$ cat config.mk
export PLATFORM = asap7
export DESIGN_NAME = mem_wb_stage
export DESIGN_NICKNAME = d
export VERILOG_FILES = /design/src/rtl/mem_wb_stage.sv
export SDC_FILE = /design/constraint.sdc
export NUM_CORES = 1
export LEC_CHECK = 0
export BUFFER_PORTS_ARGS = -buffer_cell BUFx3_ASAP7_75t_R
export CAP_MARGIN = 20
export CELL_PAD_IN_SITES_DETAIL_PLACEMENT = 1
export CELL_PAD_IN_SITES_GLOBAL_PLACEMENT = 2
export CORE_UTILIZATION = 33
export CORNER = TC
export CTS_CLUSTER_DIAMETER = 8
export DETAILED_ROUTE_END_ITERATION = 10
export PLACE_DENSITY = 0.94
export SLEW_MARGIN = 40
export SYNTH_ARGS = -nofsm -noshare
export SYNTH_HDL_FRONTEND = slang
export SYNTH_SLANG_ARGS = --single-unit
export TNS_END_PERCENT = 100
$ cat constraint.sdc
# times in ps, capacitances in fF
create_clock -name clk -period 580 [get_ports clk]
set_input_delay 116 -clock clk [delete_from_list [all_inputs] [get_ports clk]]
set_output_delay 116 -clock clk [all_outputs]
set_load 1 [all_outputs]
$ cat src/rtl/mem_wb_stage.sv
// MEM stage and MEM/WB pipeline register: req/ack data-memory access with byte lanes, load alignment and stall.
// Optional macro MEM_WB_RESULT_EN adds the result_w writeback mux output.
module mem_wb_stage #(
  parameter int TIMEOUT = 255,
  parameter int CNT_W   = 8
) (
  input  logic        clk,
  input  logic        rst_n,
  input  logic        syscall_m,
  input  logic        regwrite_m,
  input  logic        memtoreg_m,
  input  logic        memwrite_m,
  input  logic [31:0] aluout_m,
  input  logic [31:0] writedata_m,
  input  logic [4:0]  writereg_m,
  input  logic [31:0] a0_m,
  input  logic [31:0] v0_m,
  input  logic [31:0] instr_m,
  output logic        dmem_req,
  output logic        dmem_we,
  output logic [31:0] dmem_addr,
  output logic [3:0]  dmem_be,
  output logic [31:0] dmem_wdata,
  input  logic [31:0] dmem_rdata,
  input  logic        dmem_ack,
  output logic        stall_m,
  output logic        syscall_w,
  output logic        regwrite_w,
  output logic        memtoreg_w,
  output logic [31:0] readdata_w,
  output logic [31:0] aluout_w,
  output logic [4:0]  writereg_w,
  output logic [31:0] a0_w,
  output logic [31:0] v0_w,
  output logic [31:0] instr_w,
  output logic        misalign_w,
  output logic        buserr_w
`ifdef MEM_WB_RESULT_EN
  ,
  output logic [31:0] result_w
`endif
);

  typedef enum logic {S_IDLE = 1'b0, S_WAIT = 1'b1} state_t;

  localparam bit              TO_EN   = (TIMEOUT != 0);
  localparam logic [CNT_W-1:0] TO_LAST = CNT_W'((TIMEOUT == 0) ? 0 : TIMEOUT - 1);

  state_t           state_reg, state_next;
  logic [CNT_W-1:0] cnt_reg, cnt_next;

  logic        memop, is_byte, is_half, is_word, is_unsigned;
  logic        misaligned, access, timeout_hit;
  logic        done, buserr_hit, misalign_hit;
  logic [1:0]  lane;
  logic [31:0] rshift, load_data;

  // Access size comes from opcode bits [27:26]; bit 28 marks the unsigned loads.
  assign memop       = memtoreg_m | memwrite_m;
  assign lane        = aluout_m[1:0];
  assign is_byte     = (instr_m[27:26] == 2'b00);
  assign is_half     = (instr_m[27:26] == 2'b01);
  assign is_word     = ~is_byte & ~is_half;
  assign is_unsigned = instr_m[28];
  assign misaligned  = memop & ((is_half & lane[0]) | (is_word & (lane != 2'b00)));
  assign access      = memop & ~misaligned;
  assign timeout_hit = TO_EN && (state_reg == S_WAIT) && (cnt_reg == TO_LAST);

  assign dmem_addr = {aluout_m[31:2], 2'b00};
  assign dmem_we   = dmem_req & memwrite_m;

  always_comb begin
    dmem_be    = 4'b1111;
    dmem_wdata = writedata_m;
    if (is_byte) begin
      dmem_be    = 4'b0001 << lane;
      dmem_wdata = {4{writedata_m[7:0]}};
    end else if (is_half) begin
      dmem_be    = lane[1] ? 4'b1100 : 4'b0011;
      dmem_wdata = {2{writedata_m[15:0]}};
    end
  end

  // Aligned accesses guarantee the addressed data lands in the low bits after the shift.
  assign rshift = dmem_rdata >> {lane, 3'b000};

  always_comb begin
    load_data = rshift;
    if (is_byte)
      load_data = is_unsigned ? {24'b0, rshift[7:0]} : {{24{rshift[7]}}, rshift[7:0]};
    else if (is_half)
      load_data = is_unsigned ? {16'b0, rshift[15:0]} : {{16{rshift[15]}}, rshift[15:0]};
  end

  always_ff @(posedge clk or negedge rst_n) begin
    if (!rst_n) begin
      state_reg <= S_IDLE;
      cnt_reg   <= '0;
    end else begin
      state_reg <= state_next;
      cnt_reg   <= cnt_next;
    end
  end

  always_comb begin
    state_next = state_reg;
    cnt_next   = cnt_reg;
    case (state_reg)
      S_IDLE: begin
        if (access && !dmem_ack) begin
          state_next = S_WAIT;
          cnt_next   = '0;
        end
      end
      S_WAIT: begin
        if (timeout_hit || dmem_ack)
          state_next = S_IDLE;
        else
          cnt_next = cnt_reg + CNT_W'(1);
      end
      default: state_next = S_IDLE;
    endcase
  end

  // The timeout cycle drops the request, so an ack there is not accepted.
  always_comb begin
    dmem_req     = 1'b0;
    stall_m      = 1'b0;
    done         = 1'b0;
    buserr_hit   = 1'b0;
    misalign_hit = 1'b0;
    if (rst_n) begin
      case (state_reg)
        S_IDLE: begin
          misalign_hit = misaligned;
          if (access) begin
            dmem_req = 1'b1;
            done     = dmem_ack;
            stall_m  = ~dmem_ack;
          end
        end
        S_WAIT: begin
          if (timeout_hit) begin
            buserr_hit = 1'b1;
          end else begin
            dmem_req = 1'b1;
            done     = dmem_ack;
            stall_m  = ~dmem_ack;
          end
        end
        default: ;
      endcase
    end
  end

  always_ff @(posedge clk or negedge rst_n) begin
    if (!rst_n) begin
      syscall_w  <= 1'b0;
      regwrite_w <= 1'b0;
      memtoreg_w <= 1'b0;
      readdata_w <= '0;
      aluout_w   <= '0;
      writereg_w <= '0;
      a0_w       <= '0;
      v0_w       <= '0;
      instr_w    <= '0;
      misalign_w <= 1'b0;
      buserr_w   <= 1'b0;
    end else if (stall_m || buserr_hit || misalign_hit) begin
      // Bubble: kill the writeback controls, keep the data fields as they were.
      syscall_w  <= 1'b0;
      regwrite_w <= 1'b0;
      memtoreg_w <= 1'b0;
      misalign_w <= misalign_hit;
      buserr_w   <= buserr_hit;
    end else begin
      syscall_w  <= syscall_m;
      regwrite_w <= regwrite_m;
      memtoreg_w <= memtoreg_m;
      aluout_w   <= aluout_m;
      writereg_w <= writereg_m;
      a0_w       <= a0_m;
      v0_w       <= v0_m;
      instr_w    <= instr_m;
      misalign_w <= 1'b0;
      buserr_w   <= 1'b0;
      if (done && memtoreg_m)
        readdata_w <= load_data;
    end
  end

`ifdef MEM_WB_RESULT_EN
  assign result_w = memtoreg_w ? readdata_w : aluout_w;
`endif

endmodule

Word-level counts from Yosys, hierarchy flattened
Cells that the tools add are included.
{ "word_totals": {"output_inout_bits": 241, "register_bits": 179, "wordCells": 82} }
{ "op_classes": {"add_sub_neg": 1, "n_eq_ne": 4, "bitwise_logic": 14, "n_reduce_logical": 11, "shift": 2, "n_mux": 37} }
{ "ops": {"columns": ["operator", "n"], "rows": [
  ["two-way mux 32 bit", 6],
  [">> shifter 32 x 5 -> 32 bit", 1],
  ["two-way mux 1 bit", 21],
  ["two-way mux 8 bit", 2],
  ["one-hot mux 8 bit (2 select lines)", 1],
  ["two-way mux 4 bit", 3],
  ["adder 8 x 1 -> 8 bit, second input constant", 1],
  ["== test 8 bit, second input constant", 1],
  ["one-hot mux 1 bit (2 select lines)", 4],
  ["bitwise AND 1 bit", 6],
  ["NOT 1 bit", 6],
  ["!= test 2 bit, second input constant", 2],
  ["AND reduction 2 bit", 2],
  ["left shift 1 x 2 -> 4 bit, first input constant", 1],
  ["logical AND 1 bit", 3],
  ["logical OR 1 bit", 3],
  ["== test 2 x 1 -> 1 bit, second input constant", 1],
  ["zero test 2 bit", 1],
  ["bitwise OR 1 bit", 2],
  ["nonzero test 2 bit", 1],
  ["zero test 1 bit", 1]
]} }

Depth between registers and ports, before layout
Gate-level depths: netlist of the first run.
{ "logic_depth": {"depth_word": 15, "ltp_mapped": 9, "mapped_depth_nobuf": 5} }

Worst setup path after synthesis of the first run
OpenSTA, ideal clock, no wires.
{ "synth_path": {"kind": "input -> output", "start": "input port aluout_m[1]", "end": "output port stall_m", "path_slack_ps": 189.3, "n_path_buf": 3, "stages": 6, "required_ps": 464.0, "arrival_ps": 274.7, "cell_sequence": "BUFx2 -> NAND2x1 -> AO31x2 -> AND4x1 -> BUFx6f -> BUFx2"} }
{ "synth_between": {"elab_chain_len": 9} }
{ "synth_lines": {"columns": ["element", "line", "source"], "rows": [
  ["from (decl)", "13", "input logic [31:0] aluout_m,"],
  ["nonzero test 2 bit", "65", "assign misaligned = memop & ((is_half & lane[0]) | (is_word & (lane != 2'b00)));"],
  ["bitwise AND 1 bit", "65", null],
  ["bitwise OR 1 bit", "65", null],
  ["bitwise AND 1 bit", "65", null],
  ["NOT 1 bit", "66", "assign access = memop & ~misaligned;"],
  ["bitwise AND 1 bit", "66", null],
  ["two-way mux 1 bit", "136", "if (access) begin"],
  ["one-hot mux 1 bit (2 select lines)", "133", "case (state_reg)"],
  ["two-way mux 1 bit", "132", "if (rst_n) begin"],
  ["to (decl)", "26", "output logic stall_m,"]
]} }
Every way passes these cells.

Worst setup path after layout of the first run
{ "layout_path": {"start": "register state_reg", "end": "output port dmem_we"} }
{ "layout_between": {"elab_chain_len": 5, "elab_cells_between_ends": 6, "classes_between": "mux: 3; bitwise: 2; reduce/logical: 1"} }
{ "layout_lines": {"columns": ["element", "line", "source"], "rows": [
  ["from (decl)", "49", "state_t state_reg, state_next;"],
  ["from (signal assigned)", "100", "state_reg <= state_next;"],
  ["logical AND 1 bit", "67", "assign timeout_hit = TO_EN && (state_reg == S_WAIT) && (cnt_reg == TO_LAST);"],
  ["two-way mux 1 bit", "143", "if (timeout_hit) begin"],
  ["one-hot mux 1 bit (2 select lines) (*)", "133", null],
  ["two-way mux 1 bit (*)", "132", null],
  ["bitwise AND 1 bit (*)", "70", "assign dmem_we = dmem_req & memwrite_m;"],
  ["to (decl)", "20", "output logic dmem_we,"]
]} }
Every way passes the cells marked *; elsewhere a longest branch is shown, timed or not.

==> impl_metrics.prom, run 1 <==
# TYPE chip_impl_metric gauge
chip_impl_metric{name="grt_max_degree",unit=""} 134
chip_impl_info{name="crit_path_top_delay_cell",value="OR4x2_ASAP7_75t_R"} 1
chip_impl_metric{name="core.rowCount",unit=""} 76
chip_impl_metric{name="report.final.setup_viol",unit=""} 0
chip_impl_metric{name="synth.avg_cell_area",unit="um^2"} 0.1345
chip_impl_info{name="critPathLaunchType",value="register"} 1
chip_impl_info{name="critical_path.most_common_cell",value="BUFx3_ASAP7_75t_R"} 1
chip_impl_metric{name="post-synth-top-area-fraction",unit="%"} 48.35
chip_impl_metric{name="timing.critical_path.slowest_cell_delay",unit="ps"} 60
chip_impl_metric{name="max_cap_violations",unit=""} 0
chip_impl_metric{name="first_pass_iters",unit=""} 3
chip_impl_metric{name="drv_slew",unit=""} 0
chip_impl_metric{name="ys_seq_elements",unit=""} 179
chip_impl_metric{name="max_slew.worst_pin.slew",unit="ps"} 178.8
chip_impl_metric{name="synth.lib_cells_used.distinct",unit=""} 29
chip_impl_info{name="holdCritPathClass",value="input pin to asynchronous set/reset pin"} 1
chip_impl_info{name="path_delay_family",value="simple AND/OR/NAND/NOR gates"} 1
chip_impl_metric{name="post_cts_gate_resize_count",unit=""} 0
chip_impl_metric{name="power",unit="mW"} 1.048
chip_impl_metric{name="layout_min_cycle_time",unit="ps"} 475.9
chip_impl_metric{name="grt_pass1_wl",unit="um"} 6375
chip_impl_metric{name="initial_core_util",unit="%"} 33.24
chip_impl_metric{name="drive_gt1_share",unit="%"} 45.47
chip_impl_metric{name="p_leak",unit="nW"} 142.6
chip_impl_metric{name="worstPathRequired",unit="ps"} 464
chip_impl_info{name="cp-end-kind",value="output port"} 1
chip_impl_metric{name="route.antenna.remaining_nets",unit=""} 0
chip_impl_metric{name="route.vias.total",unit=""} 11679
chip_impl_metric{name="max_slew_margin",unit="%"} 44.14
chip_impl_metric{name="num-nets-final",unit=""} 1790
chip_impl_metric{name="tritoncts.num_buffers",unit=""} 17
chip_impl_metric{name="first_global_vias",unit=""} 11305
chip_impl_metric{name="worst_setup_hold_path_clk_slew",unit="ps"} 17
chip_impl_metric{name="global_route.usage.total",unit="%"} 10.02
chip_impl_metric{name="path_depth",unit=""} 6
chip_impl_metric{name="critPathArrivalTime",unit="ps"} 360
chip_impl_metric{name="power_density_over_the_cells",unit="mW/mm^2"} 5497
chip_impl_metric{name="synth_warnings",unit=""} 1
chip_impl_metric{name="cp_num_buf_inv",unit=""} 2
chip_impl_metric{name="cts.path.max_buffers",unit=""} 2
chip_impl_info{name="synthFlopType",value="DFFASRHQNx1_ASAP7_75t_R"} 1
chip_impl_metric{name="die_area",unit="um^2"} 511.7
chip_impl_metric{name="die_width",unit="um"} 22.62
chip_impl_metric{name="reg2regPathDepth",unit=""} 8
chip_impl_metric{name="portion_of_the_post_synthesis_area_used_by_sequential_elements",unit="%"} 48.35
chip_impl_metric{name="netlist_area",unit="um^2"} 140.3
chip_impl_info{name="post_synth_main_area_contributors",value="DFFASRHQNx1_ASAP7_75t_R 48%, OA21x2_ASAP7_75t_R 11%, OR3x1_ASAP7_75t_R 9.0%"} 1
chip_impl_metric{name="clock_sinks",unit=""} 179
chip_impl_metric{name="routabilityCongestion",unit=""} 0.5595
chip_impl_metric{name="critical_path.max_fanout",unit=""} 11
chip_impl_metric{name="core_area",unit="um^2"} 422.2
chip_impl_info{name="cp_cell_sequence",value="BUFx3, OR4x1, OR4x2, AND3x1, AND2x2, BUFx3"} 1
chip_impl_metric{name="clock-skew-final",unit="ps"} 4.991
chip_impl_metric{name="gr-total-overflow",unit=""} 0
chip_impl_metric{name="ios",unit=""} 445
chip_impl_metric{name="finalHoldViolCount",unit=""} 0
chip_impl_info{name="rsz0062_at_grt",value="false"} 1
chip_impl_metric{name="asyncSetResetFlopFracSynth",unit="%"} 100.0
chip_impl_metric{name="avgViaCountPerCell",unit=""} 6.670
chip_impl_metric{name="floorplan.die.height",unit="um"} 22.62
chip_impl_metric{name="numPortBuffers",unit=""} 442
chip_impl_info{name="path_class",value="register to output port"} 1
chip_impl_metric{name="drc_errors",unit=""} 0
chip_impl_metric{name="setup-tns-final",unit="ps"} 0
chip_impl_metric{name="antenna_diode_count",unit=""} 0
chip_impl_info{name="cts_tree",value="built"} 1
chip_impl_metric{name="drt_iter0_drc",unit=""} 179
chip_impl_metric{name="max_rail_drop_vdd",unit="mV"} 1.750
chip_impl_metric{name="postSynthCellCount",unit=""} 1043
chip_impl_metric{name="syn2layout_area_growth",unit="%"} 35.91
chip_impl_metric{name="setup_bufs_post_cts",unit=""} 0
chip_impl_metric{name="layout.area.seq",unit="um^2"} 67.86
chip_impl_metric{name="max_freq",unit="MHz"} 2101
chip_impl_metric{name="holdBufCountCts",unit=""} 0
chip_impl_info{name="outcome",value="finished, final reports clean"} 1
chip_impl_metric{name="multi_input_comb_area",unit="um^2"} 55.23
chip_impl_metric{name="clk-insertion-delay-late",unit="ps"} 87
chip_impl_metric{name="wl",unit="um"} 4329
chip_impl_info{name="clock_tree.root_cell",value="BUFx4_ASAP7_75t_R"} 1
chip_impl_metric{name="wl_per_cell",unit="um"} 2.472
chip_impl_info{name="yosysTopAreaCell",value="DFFASRHQNx1_ASAP7_75t_R"} 1
chip_impl_metric{name="cts_max_level",unit=""} 4
chip_impl_metric{name="hpwl_detailed",unit="um"} 3291
chip_impl_metric{name="layout_worst_path_cycle_share",unit="%"} 82.06
chip_impl_metric{name="n_fill_cell",unit=""} 2850
[routing by layer]
layer	share of wire, %	GRT usage, %	wire length [um]
M7	0	0	0
M6	0	0	0
M3	45	18.88	1948
M4	13	5.125	551
M2	36	21.56	1566
M5	6.1	4.025	263
[synthesized netlist by cell type, types with 2 or more instances]
| cell | n |
|---|---|
| NOR2x1_ASAP7_75t_R | 11 |
| BUFx2_ASAP7_75t_R | 103 |
| AND2x2_ASAP7_75t_R | 76 |
| AO31x2_ASAP7_75t_R | 2 |
| OAI21x1_ASAP7_75t_R | 15 |
| BUFx3_ASAP7_75t_R | 6 |
| OA211x2_ASAP7_75t_R | 3 |
| NAND2x1_ASAP7_75t_R | 6 |
| OR2x2_ASAP7_75t_R | 4 |
| OR3x1_ASAP7_75t_R | 144 |
| INVx1_ASAP7_75t_R | 186 |
| BUFx6f_ASAP7_75t_R | 6 |
| OR5x1_ASAP7_75t_R | 2 |
| DFFASRHQNx1_ASAP7_75t_R | 179 |
| AOI211x1_ASAP7_75t_R | 16 |
| OR4x1_ASAP7_75t_R | 2 |
| AOI21x1_ASAP7_75t_R | 17 |
| AND3x1_ASAP7_75t_R | 11 |
| AO21x1_ASAP7_75t_R | 92 |
| AOI221x1_ASAP7_75t_R | 8 |
| OA21x2_ASAP7_75t_R | 146 |
[where the power goes]
| group | switching, mW | internal (mW) |
|---|---|---|
| Sequential | 0.0201 | 0.371 |
| Clock | 0.144 | 0.162 |
| Combinational | 0.159 | 0.193 |
| Total | 0.323 | 0.725 |
[per-stage QoR]
| step | cells | utilization (%) | hold slack, ps | worst slack [ps] | area [um^2] |
|---|---|---|---|---|---|
| floorplan | 1222 | - | 54.76 | 189.3 | 148.2 |
| global placement | 1715 | 43.57 | 56.79 | 126.1 | 183.9 |
| detailed placement | 1715 | 43.57 | 56.90 | 117.8 | 183.9 |
| CTS | 1747 | 44.84 | 39.60 | 101.0 | 189.3 |
| global route | 1751 | 45.18 | 29.02 | 85.51 | 190.7 |
| finish | 1751 | 45.18 | 36.77 | 104.1 | 190.7 |
[final timing paths]
path                       slack, ps                  startpoint                    endpoint
min in group clk                  45                   syscall_m         syscall_w$_DFF_PN0_
max in group asynchronous        315                       rst_n     instr_w[22]$_DFFE_PN0N_
setup / recovery                 104         state_reg$_DFF_PN0_                     dmem_we
hold reg to reg                   56  readdata_w[13]$_DFFE_PN0P_  readdata_w[13]$_DFFE_PN0P_
hold / removal                    37                       rst_n      cnt_reg[5]$_DFFE_PN0P_
setup reg to reg                 153         state_reg$_DFF_PN0_        a0_w[18]$_DFFE_PN0N_
[cell families after synthesis]
kind of cell / count (synthesis) / synth area share (%)
compound gates: 299 / 22.75
buf+inv: 302 / 12.23
flops: 179 / 48.35
other cells: 2 / 0.06234
simple gates: 261 / 16.60
[placed cells by master, fill, tap and decap left out, types with 2 or more instances in the layout]
master                   Yosys  final
BUFx3_ASAP7_75t_R            6    451
INVx1_ASAP7_75t_R          186    186
DFFASRHQNx1_ASAP7_75t_R    179    179
TIEHIx1_ASAP7_75t_R          1    179
OA21x2_ASAP7_75t_R         146    146
OR3x1_ASAP7_75t_R          144    144
AO21x1_ASAP7_75t_R          92     92
AND2x2_ASAP7_75t_R          76     76
BUFx10_ASAP7_75t_R           0     19
AOI21x1_ASAP7_75t_R         17     17
AOI211x1_ASAP7_75t_R        16     16
OAI21x1_ASAP7_75t_R         15     15
NOR2x1_ASAP7_75t_R          11     11
AND3x1_ASAP7_75t_R          11     11
AOI221x1_ASAP7_75t_R         8      8
NAND2x1_ASAP7_75t_R          6      6
OR2x2_ASAP7_75t_R            4      4
INVx4_ASAP7_75t_R            0      4
BUFx6f_ASAP7_75t_R           6      4
OA211x2_ASAP7_75t_R          3      3
BUFx8_ASAP7_75t_R            0      3
BUFx16f_ASAP7_75t_R          0      3
AO31x2_ASAP7_75t_R           2      2
OR4x1_ASAP7_75t_R            2      2
OR5x1_ASAP7_75t_R            2      2
TIELOx1_ASAP7_75t_R          1      2
INVx5_ASAP7_75t_R            0      2
INVx3_ASAP7_75t_R            0      2
[final cells by class]
type / count / share of cell area, %
tie cells: 181 / 4.151
clock buffers: 23 / 2.293
flip-flops and latches: 179 / 35.58
multi-input cells: 560 / 28.96
well taps: 152 / 2.324
repair buffers: 461 / 21.89
inverters: 186 / 4.266
clock inverters: 9 / 0.5351
Note: power is estimated with default switching activity, not from simulation.
==> inputs of run 2 (changes only) <==
--- a/config.mk
+++ b/config.mk
@@ -9,11 +9,11 @@
 export CAP_MARGIN = 20
 export CELL_PAD_IN_SITES_DETAIL_PLACEMENT = 1
 export CELL_PAD_IN_SITES_GLOBAL_PLACEMENT = 2
-export CORE_UTILIZATION = 33
+export CORE_UTILIZATION = 28
 export CORNER = TC
 export CTS_CLUSTER_DIAMETER = 8
 export DETAILED_ROUTE_END_ITERATION = 10
-export PLACE_DENSITY = 0.94
+export PLACE_DENSITY = 0.86
 export SLEW_MARGIN = 40
 export SYNTH_ARGS = -nofsm -noshare
 export SYNTH_HDL_FRONTEND = slang
==> constraint.sdc (replaced) <==
# times in ps, capacitances in fF
create_clock -name clk -period 380 [get_ports clk]
set_input_delay 76 -clock clk [delete_from_list [all_inputs] [get_ports clk]]
set_output_delay 76 -clock clk [all_outputs]
set_load 1 [all_outputs]
==> run 2 against run 1 <==
  * The run now ends with setup timing unresolved
  * Combinational power is 57% higher
  * Utilization down 5.4 points
  * Worst hold slack got worse by 24 ps
  * Die area is 16% higher
  * Clock power up 97%
  * Critical path depth unchanged
  * Total power grew 67%
  * Non-clock buffer count up 39
  * Global-route usage down 0.94 points
  * Worst setup slack got worse by 120 ps
  * Critical endpoint unchanged
  * Largest power group is now the clock network
==> impl_metrics.prom, run 2 (synthesis results as in run 1) <==
# TYPE chip_impl_metric gauge
chip_impl_metric{name="first_pass_iters",unit=""} 4
chip_impl_metric{name="global_route.usage.total",unit="%"} 9.084
chip_impl_metric{name="comb_power_share",unit="%"} 31.6
chip_impl_metric{name="die_width",unit="um"} 24.39
chip_impl_metric{name="max_freq",unit="MHz"} 2520
chip_impl_metric{name="route.antenna.remaining_nets",unit=""} 0
chip_impl_metric{name="cts_max_level",unit=""} 4
chip_impl_info{name="holdCritPathClass",value="input pin to register"} 1
chip_impl_metric{name="final.setup.worst_slack",unit="ps"} -16.83
chip_impl_info{name="critPathLaunchType",value="register"} 1
chip_impl_info{name="violations",value="setup timing"} 1
chip_impl_metric{name="grt_pass1_wl",unit="um"} 6620
chip_impl_metric{name="finalHoldViolCount",unit=""} 0
chip_impl_metric{name="floorplan.die.height",unit="um"} 24.39
chip_impl_metric{name="worst_setup_hold_path_clk_slew",unit="ps"} 14
chip_impl_metric{name="grt_max_degree",unit=""} 103
chip_impl_metric{name="report.final.setup_viol",unit=""} 3
chip_impl_metric{name="cts.path.max_buffers",unit=""} 2
chip_impl_info{name="cp-startpoint",value="state_reg$_DFF_PN0_"} 1
chip_impl_metric{name="clk-insertion-delay-late",unit="ps"} 80
chip_impl_metric{name="max_cap_violations",unit=""} 0
chip_impl_metric{name="critPathArrivalTime",unit="ps"} 321
chip_impl_metric{name="switching_share",unit="%"} 29.84
chip_impl_metric{name="ios",unit=""} 445
chip_impl_metric{name="die_area",unit="um^2"} 594.7
chip_impl_metric{name="p_leak",unit="nW"} 152.0
chip_impl_info{name="cts_tree",value="built"} 1
chip_impl_metric{name="max_rail_drop_vdd",unit="mV"} 3.563
chip_impl_info{name="layout.cells.most_common_list",value="479 x BUFx3_ASAP7_75t_R, 185 x INVx1_ASAP7_75t_R, 179 x DFFASRHQNx1_ASAP7_75t_R, 179 x TIEHIx1_ASAP7_75t_R, 146 x OA21x2_ASAP7_75t_R"} 1
chip_impl_info{name="path_class",value="register to output port"} 1
chip_impl_metric{name="p_switching",unit="uW"} 522.6
chip_impl_metric{name="gr-total-overflow",unit=""} 0
chip_impl_info{name="outcome",value="complete, but fails checks"} 1
chip_impl_metric{name="n_fill_cell",unit=""} 3111
chip_impl_metric{name="max_slew.worst_pin.slew",unit="ps"} 141.3
chip_impl_info{name="layout.cells.most_common",value="BUFx3_ASAP7_75t_R"} 1
chip_impl_metric{name="power.share.clock",unit="%"} 34.3
chip_impl_metric{name="routabilityCongestion",unit=""} 0.5746
chip_impl_info{name="rsz0062_at_grt",value="true"} 1
chip_impl_metric{name="critical_path.max_fanout",unit=""} 3
chip_impl_info{name="cp-end-kind",value="output port"} 1
chip_impl_metric{name="layout_min_cycle_time",unit="ps"} 396.8
chip_impl_metric{name="seqPwrFrac",unit="%"} 34.1
chip_impl_metric{name="drt_iter0_drc",unit=""} 239
chip_impl_metric{name="drive_gt1_share",unit="%"} 46.95
chip_impl_metric{name="route.vias.total",unit=""} 11859
chip_impl_metric{name="core.rowCount",unit=""} 82
chip_impl_info{name="worst_hold_startpoint",value="syscall_m"} 1
chip_impl_metric{name="power_density_over_the_cells",unit="mW/mm^2"} 8904
chip_impl_metric{name="syn2layout_area_growth",unit="%"} 40.15
chip_impl_metric{name="power.internal",unit="mW"} 1.228
chip_impl_info{name="clock_tree.root_cell",value="BUFx8_ASAP7_75t_R"} 1
chip_impl_metric{name="numPortBuffers",unit=""} 442
chip_impl_metric{name="max_slew_margin",unit="%"} 55.83
chip_impl_metric{name="first_global_vias",unit=""} 11574
chip_impl_metric{name="final_cell_area",unit="um^2"} 196.7
chip_impl_metric{name="avgViaCountPerCell",unit=""} 6.581
chip_impl_metric{name="final_cell_count_no_fill",unit=""} 1802
chip_impl_metric{name="dpl.cell_count",unit=""} 1749
chip_impl_metric{name="core_area",unit="um^2"} 495.0
chip_impl_metric{name="drv_slew",unit=""} 0
chip_impl_metric{name="drc_errors",unit=""} 0
chip_impl_metric{name="antenna_diode_count",unit=""} 0
chip_impl_metric{name="wl_per_cell",unit="um"} 2.497
chip_impl_info{name="r2r-start",value="state_reg$_DFF_PN0_"} 1
chip_impl_metric{name="tritoncts.num_buffers",unit=""} 17
chip_impl_metric{name="clock-skew-final",unit="ps"} 5.392
chip_impl_metric{name="num-nets-final",unit=""} 1829
chip_impl_metric{name="hpwl_detailed",unit="um"} 3394
chip_impl_metric{name="worstPathRequired",unit="ps"} 304
chip_impl_metric{name="clock_sinks",unit=""} 179
chip_impl_metric{name="detailed_place.area",unit="um^2"} 186.7
chip_impl_metric{name="layout_worst_path_cycle_share",unit="%"} 104.4
chip_impl_metric{name="wl",unit="um"} 4499
chip_impl_metric{name="initial_core_util",unit="%"} 28.35
-- run 2: repair_timing --
action | CTS | global route
setup buffers | 8 | 10
gates resized for setup | 11 | 1
pin swaps | 4 | 3
gates cloned | 1 | 0
hold buffers | 1 | 0
setup endpoints to repair | 3 | 3
endpoints found under the hold margin | 9 | 0
-- run 2: per-stage QoR --
| stage | setup slack (ps) | hold WS [ps] | setup TNS, ps | power (mW) | utilization (%) |
|---|---|---|---|---|---|
| 6_report | -16.83 | 12.94 | -26.45 | 1.751 | 39.73 |
| 5_1_grt | -29.57 | 6.521 | -65.34 | 1.814 | 39.73 |
| 4_1_cts | -20.23 | 6.362 | -40.49 | 1.762 | 39.47 |
| 3_5_place_dp | 31.04 | 56.82 | 0 | 1.153 | 37.73 |
| 3_3_place_gp | 27.29 | 56.68 | 0 | 1.149 | 37.73 |
| 2_1_floorplan | 45.50 | 54.76 | 0 | 0.9084 | - |
-- run 2: critical path: stages, from the launching register on --
cell and delay [ps]:
DFFASRHQNx1_ASAP7_75t_R 65, OR4x1_ASAP7_75t_R 44, OR4x2_ASAP7_75t_R 50, BUFx6f_ASAP7_75t_R 20
AND3x4_ASAP7_75t_R 26, AND2x4_ASAP7_75t_R 19, BUFx6f_ASAP7_75t_R 15
-- run 2: path summary, 6_finish.rpt --
check	to	slack (ps)	cells after the start
setup / recovery	dmem_we	-17	6
hold / removal	syscall_w$_DFF_PN0_	13	2
setup reg to reg	v0_w[14]$_DFFE_PN0N_	16	8
hold reg to reg	readdata_w[8]$_DFFE_PN0P_	56	1
max in group asynchronous	aluout_w[1]$_DFFE_PN0N_	130	5
min in group asynchronous	instr_w[6]$_DFFE_PN0N_	14	2
-- run 2: power groups by stage --
stage,Sequential [mW],Clock [mW],Combinational [mW]
after floorplan,0.604,0,0.305
after CTS,0.598,0.612,0.552
after global placement,0.606,0,0.542
after detailed placement,0.607,0,0.546
after global routing,0.601,0.630,0.583
final,0.597,0.600,0.554
-- run 2: final cells by class --
cell class / instances / area (um^2) / share of cell area (%)
Inverter: 186 / 8.150 / 4.144
Tie cell: 181 / 7.917 / 4.025
Sequential cell: 179 / 67.86 / 34.50
Clock inverter: 9 / 1.021 / 0.5189
Timing Repair Buffer: 500 / 45.29 / 23.03
Multi-Input combinational cell: 560 / 55.42 / 28.18
Clock buffer: 23 / 6.240 / 3.173
Tap cell: 164 / 4.782 / 2.432
-- run 2: layer usage --
metal	part of all wire (%)	wire length (um)	GRT usage, %	up-vias
M1	-	-	-	4328
M2	37	1657	18.83	6483
M3	45	2004	17.10	770
M4	12	526	4.997	272
M5	6.9	311	4.078	6
M6	0	0	0	0
M7	0	0	0	-
==> inputs of run 3 (changes only) <==
--- a/config.mk
+++ b/config.mk
@@ -9,6 +9,7 @@
 export CAP_MARGIN = 20
 export CELL_PAD_IN_SITES_DETAIL_PLACEMENT = 1
 export CELL_PAD_IN_SITES_GLOBAL_PLACEMENT = 2
+export CORE_ASPECT_RATIO = 1.1
 export CORE_UTILIZATION = 28
 export CORNER = TC
 export CTS_CLUSTER_DIAMETER = 8
@@ -18,4 +19,4 @@
 export SYNTH_ARGS = -nofsm -noshare
 export SYNTH_HDL_FRONTEND = slang
 export SYNTH_SLANG_ARGS = --single-unit
-export TNS_END_PERCENT = 100
+export TNS_END_PERCENT = 5
==> run 3 against run 2 <==
  * The run still ends with setup timing unresolved
  * Worst hold slack got worse by 1.1 ps
  * Fmax fell by 1.8%
  * Wire length fell by 0.98%
  * Worst setup slack got worse by 7.2 ps
  * Non-clock buffer count fell by 16
  * Clock skew rose by 0.69 ps
  * Die area barely moved
  * Count of clock-buffer cells in the layout fell by 5
  * Sequential power barely moved
  * Utilization fell by 0.081 points
  * Register-to-register slack improved by 13 ps
  * Clock power fell by 3.5%
  * Largest power group is now sequential cells
==> impl_metrics.prom, run 3 (synthesis results as in run 1) <==
# TYPE chip_impl_metric gauge
chip_impl_info{name="outcome",value="complete, but fails checks"} 1
chip_impl_info{name="violations",value="setup timing"} 1
chip_impl_metric{name="die_width",unit="um"} 23.35
chip_impl_metric{name="worstPathRequired",unit="ps"} 304
chip_impl_metric{name="final_cell_area",unit="um^2"} 195.9
chip_impl_metric{name="power.share.clock",unit="%"} 33.6
chip_impl_metric{name="hold_slack",unit="ps"} 11.84
chip_impl_metric{name="p_leak",unit="nW"} 149.7
chip_impl_metric{name="seqPwrFrac",unit="%"} 34.6
chip_impl_metric{name="clock-skew-final",unit="ps"} 6.081
chip_impl_info{name="layout.cells.most_common_list",value="466 x BUFx3_ASAP7_75t_R, 186 x INVx1_ASAP7_75t_R, 179 x DFFASRHQNx1_ASAP7_75t_R, 179 x TIEHIx1_ASAP7_75t_R, 146 x OA21x2_ASAP7_75t_R"} 1
chip_impl_metric{name="setup-tns-final",unit="ps"} -44.11
chip_impl_metric{name="num-nets-final",unit=""} 1813
chip_impl_metric{name="cts.path.max_buffers",unit=""} 2
chip_impl_metric{name="wl_per_cell",unit="um"} 2.485
chip_impl_metric{name="cts_max_level",unit=""} 4
chip_impl_info{name="cp-end-kind",value="output port"} 1
chip_impl_metric{name="report.final.setup_viol",unit=""} 3
chip_impl_metric{name="core_area",unit="um^2"} 494.0
chip_impl_info{name="clock_tree.root_cell",value="BUFx8_ASAP7_75t_R"} 1
chip_impl_metric{name="holdBufCountCts",unit=""} 0
chip_impl_info{name="path_class",value="register to output port"} 1
chip_impl_metric{name="initial_core_util",unit="%"} 28.41
chip_impl_metric{name="clock_sinks",unit=""} 179
chip_impl_metric{name="worst_setup_hold_path_clk_slew",unit="ps"} 17
chip_impl_metric{name="switching_share",unit="%"} 30.77
chip_impl_metric{name="floorplan.die.height",unit="um"} 25.48
chip_impl_metric{name="routabilityCongestion",unit=""} 0.5650
chip_impl_metric{name="grt_pass1_wl",unit="um"} 6532
chip_impl_metric{name="power_density_over_the_cells",unit="mW/mm^2"} 8798
chip_impl_metric{name="syn2layout_area_growth",unit="%"} 39.59
chip_impl_metric{name="ios",unit=""} 445
chip_impl_metric{name="route.vias.total",unit=""} 11738
chip_impl_metric{name="finalHoldViolCount",unit=""} 0
chip_impl_metric{name="layout_min_cycle_time",unit="ps"} 404.1
chip_impl_metric{name="comb_power_share",unit="%"} 31.9
chip_impl_metric{name="max_cap_violations",unit=""} 0
chip_impl_metric{name="first_global_vias",unit=""} 11145
chip_impl_metric{name="final.setup.worst_slack",unit="ps"} -24.05
chip_impl_metric{name="tritoncts.num_buffers",unit=""} 17
chip_impl_metric{name="place_ws",unit="ps"} 20.72
chip_impl_metric{name="numPortBuffers",unit=""} 442
chip_impl_metric{name="wl",unit="um"} 4455
chip_impl_metric{name="grt_max_degree",unit=""} 93
chip_impl_metric{name="avgViaCountPerCell",unit=""} 6.547
chip_impl_metric{name="hpwl_detailed",unit="um"} 3397
chip_impl_metric{name="drive_gt1_share",unit="%"} 46.27
chip_impl_metric{name="critPathArrivalTime",unit="ps"} 328
chip_impl_metric{name="layout_worst_path_cycle_share",unit="%"} 106.3
chip_impl_info{name="rsz0062_at_grt",value="true"} 1
chip_impl_metric{name="max_rail_drop_vdd",unit="mV"} 3.623
chip_impl_metric{name="drv_slew",unit=""} 0
chip_impl_metric{name="clk-insertion-delay-late",unit="ps"} 80
chip_impl_metric{name="gr-total-overflow",unit=""} 0
chip_impl_metric{name="drc_errors",unit=""} 0
chip_impl_metric{name="max_freq",unit="MHz"} 2475
chip_impl_metric{name="die_area",unit="um^2"} 594.8
chip_impl_metric{name="max_slew.worst_pin.slew",unit="ps"} 124.2
chip_impl_metric{name="drt_iter0_drc",unit=""} 267
chip_impl_metric{name="first_pass_iters",unit=""} 4
chip_impl_metric{name="power.internal",unit="mW"} 1.193
chip_impl_metric{name="route.antenna.remaining_nets",unit=""} 0
chip_impl_metric{name="critical_path.max_fanout",unit=""} 4
chip_impl_info{name="holdCritPathClass",value="input pin to asynchronous set/reset pin"} 1
chip_impl_metric{name="p_switching",unit="uW"} 530.4
chip_impl_info{name="layout.cells.most_common",value="BUFx3_ASAP7_75t_R"} 1
chip_impl_metric{name="max_slew_margin",unit="%"} 61.19
chip_impl_info{name="critPathLaunchType",value="register"} 1
chip_impl_metric{name="core.rowCount",unit=""} 86
chip_impl_info{name="cts_tree",value="built"} 1
chip_impl_metric{name="global_route.usage.total",unit="%"} 8.890
chip_impl_metric{name="detailed_place.area",unit="um^2"} 186.6
chip_impl_metric{name="antenna_diode_count",unit=""} 0
==> run 3: cell count changes in the layout (fill, tap and decap cells not counted), moves of 2 or more <==
cell,previous run,this run
BUFx10_ASAP7_75t_R,4,2
INVx5_ASAP7_75t_R,0,3
BUFx6f_ASAP7_75t_R,15,12
BUFx3_ASAP7_75t_R,479,466
INVx4_ASAP7_75t_R,5,2
BUFx2_ASAP7_75t_R,3,0
INVx3_ASAP7_75t_R,2,4
CKINVDCx5p33_ASAP7_75t_R,1,3
==> run 3: timing repair <==
item | CTS | global route
setup endpoints to repair | 3 | 3
pin swaps | 3 | 0
gates cloned | 0 | 0
resized for setup | 5 | 0
setup buffers | 4 | 1
==> run 3: worst paths after layout <==
check / startpoint / end / slack [ps] / depth (start not counted)
hold / removal: rst_n / readdata_w[29]$_DFFE_PN0P_ / 12 / 2
min in group clk: regwrite_m / regwrite_w$_DFF_PN0_ / 13 / 2
setup reg to reg: cnt_reg[2]$_DFFE_PN0P_ / a0_w[19]$_DFFE_PN0N_ / 29 / 6
setup / recovery: cnt_reg[2]$_DFFE_PN0P_ / dmem_we / -24 / 6
max in group asynchronous: rst_n / v0_w[24]$_DFFE_PN0N_ / 234 / 4
hold reg to reg: readdata_w[13]$_DFFE_PN0P_ / readdata_w[13]$_DFFE_PN0P_ / 56 / 1
==> run 3: cell type report <==
type | instances | area (um^2)
multi-input combinational | 560 | 55.40
tie | 181 | 7.917
clock inverter | 13 | 1.852
sequential | 179 | 67.86
clock buffer | 18 | 5.482
timing repair buffer | 484 | 44.24
tap | 172 | 5.016
fill | 3067 | 298.1
inverter | 186 | 8.136
==> run 3: worst max-delay path: stages, from the launching register on <==
cell and delay (ps):
DFFASRHQNx1_ASAP7_75t_R 70, OR4x1_ASAP7_75t_R 45, OR4x2_ASAP7_75t_R 50, BUFx6f_ASAP7_75t_R 20, AND3x4_ASAP7_75t_R 28, AND2x4_ASAP7_75t_R 19, BUFx6f_ASAP7_75t_R 16
==> run 3: routing by layer <==
metal  vias to the layer above  routed length, um  global-route usage, %
M6                           0                  0                      0
M7                           -                  0                      0
M1                        4295                  -                      -
M5                           4                290                  3.952
M2                        6429               1629                  19.58
M4                         245                582                  4.432
M3                         765               1952                  16.14
==> run 3: through the flow <==
stage          std cells  power, mW  util (%)
3_3_place_gp        1754      1.149     37.78
5_1_grt             1793      1.786     39.65
4_1_cts             1789      1.736     39.39
3_5_place_dp        1754      1.153     37.78
2_1_floorplan       1222     0.9084         -
6_report            1793      1.724     39.65
==> run 3: power groups by stage <==
| stage | Clock (mW) | Combinational [mW] | Sequential [mW] |
|---|---|---|---|
| after floorplan | 0 | 0.305 | 0.604 |
| after global placement | 0 | 0.544 | 0.605 |
| after detailed placement | 0 | 0.547 | 0.606 |
| after CTS | 0.589 | 0.551 | 0.597 |
| after global routing | 0.608 | 0.579 | 0.599 |
| final | 0.579 | 0.549 | 0.596 |
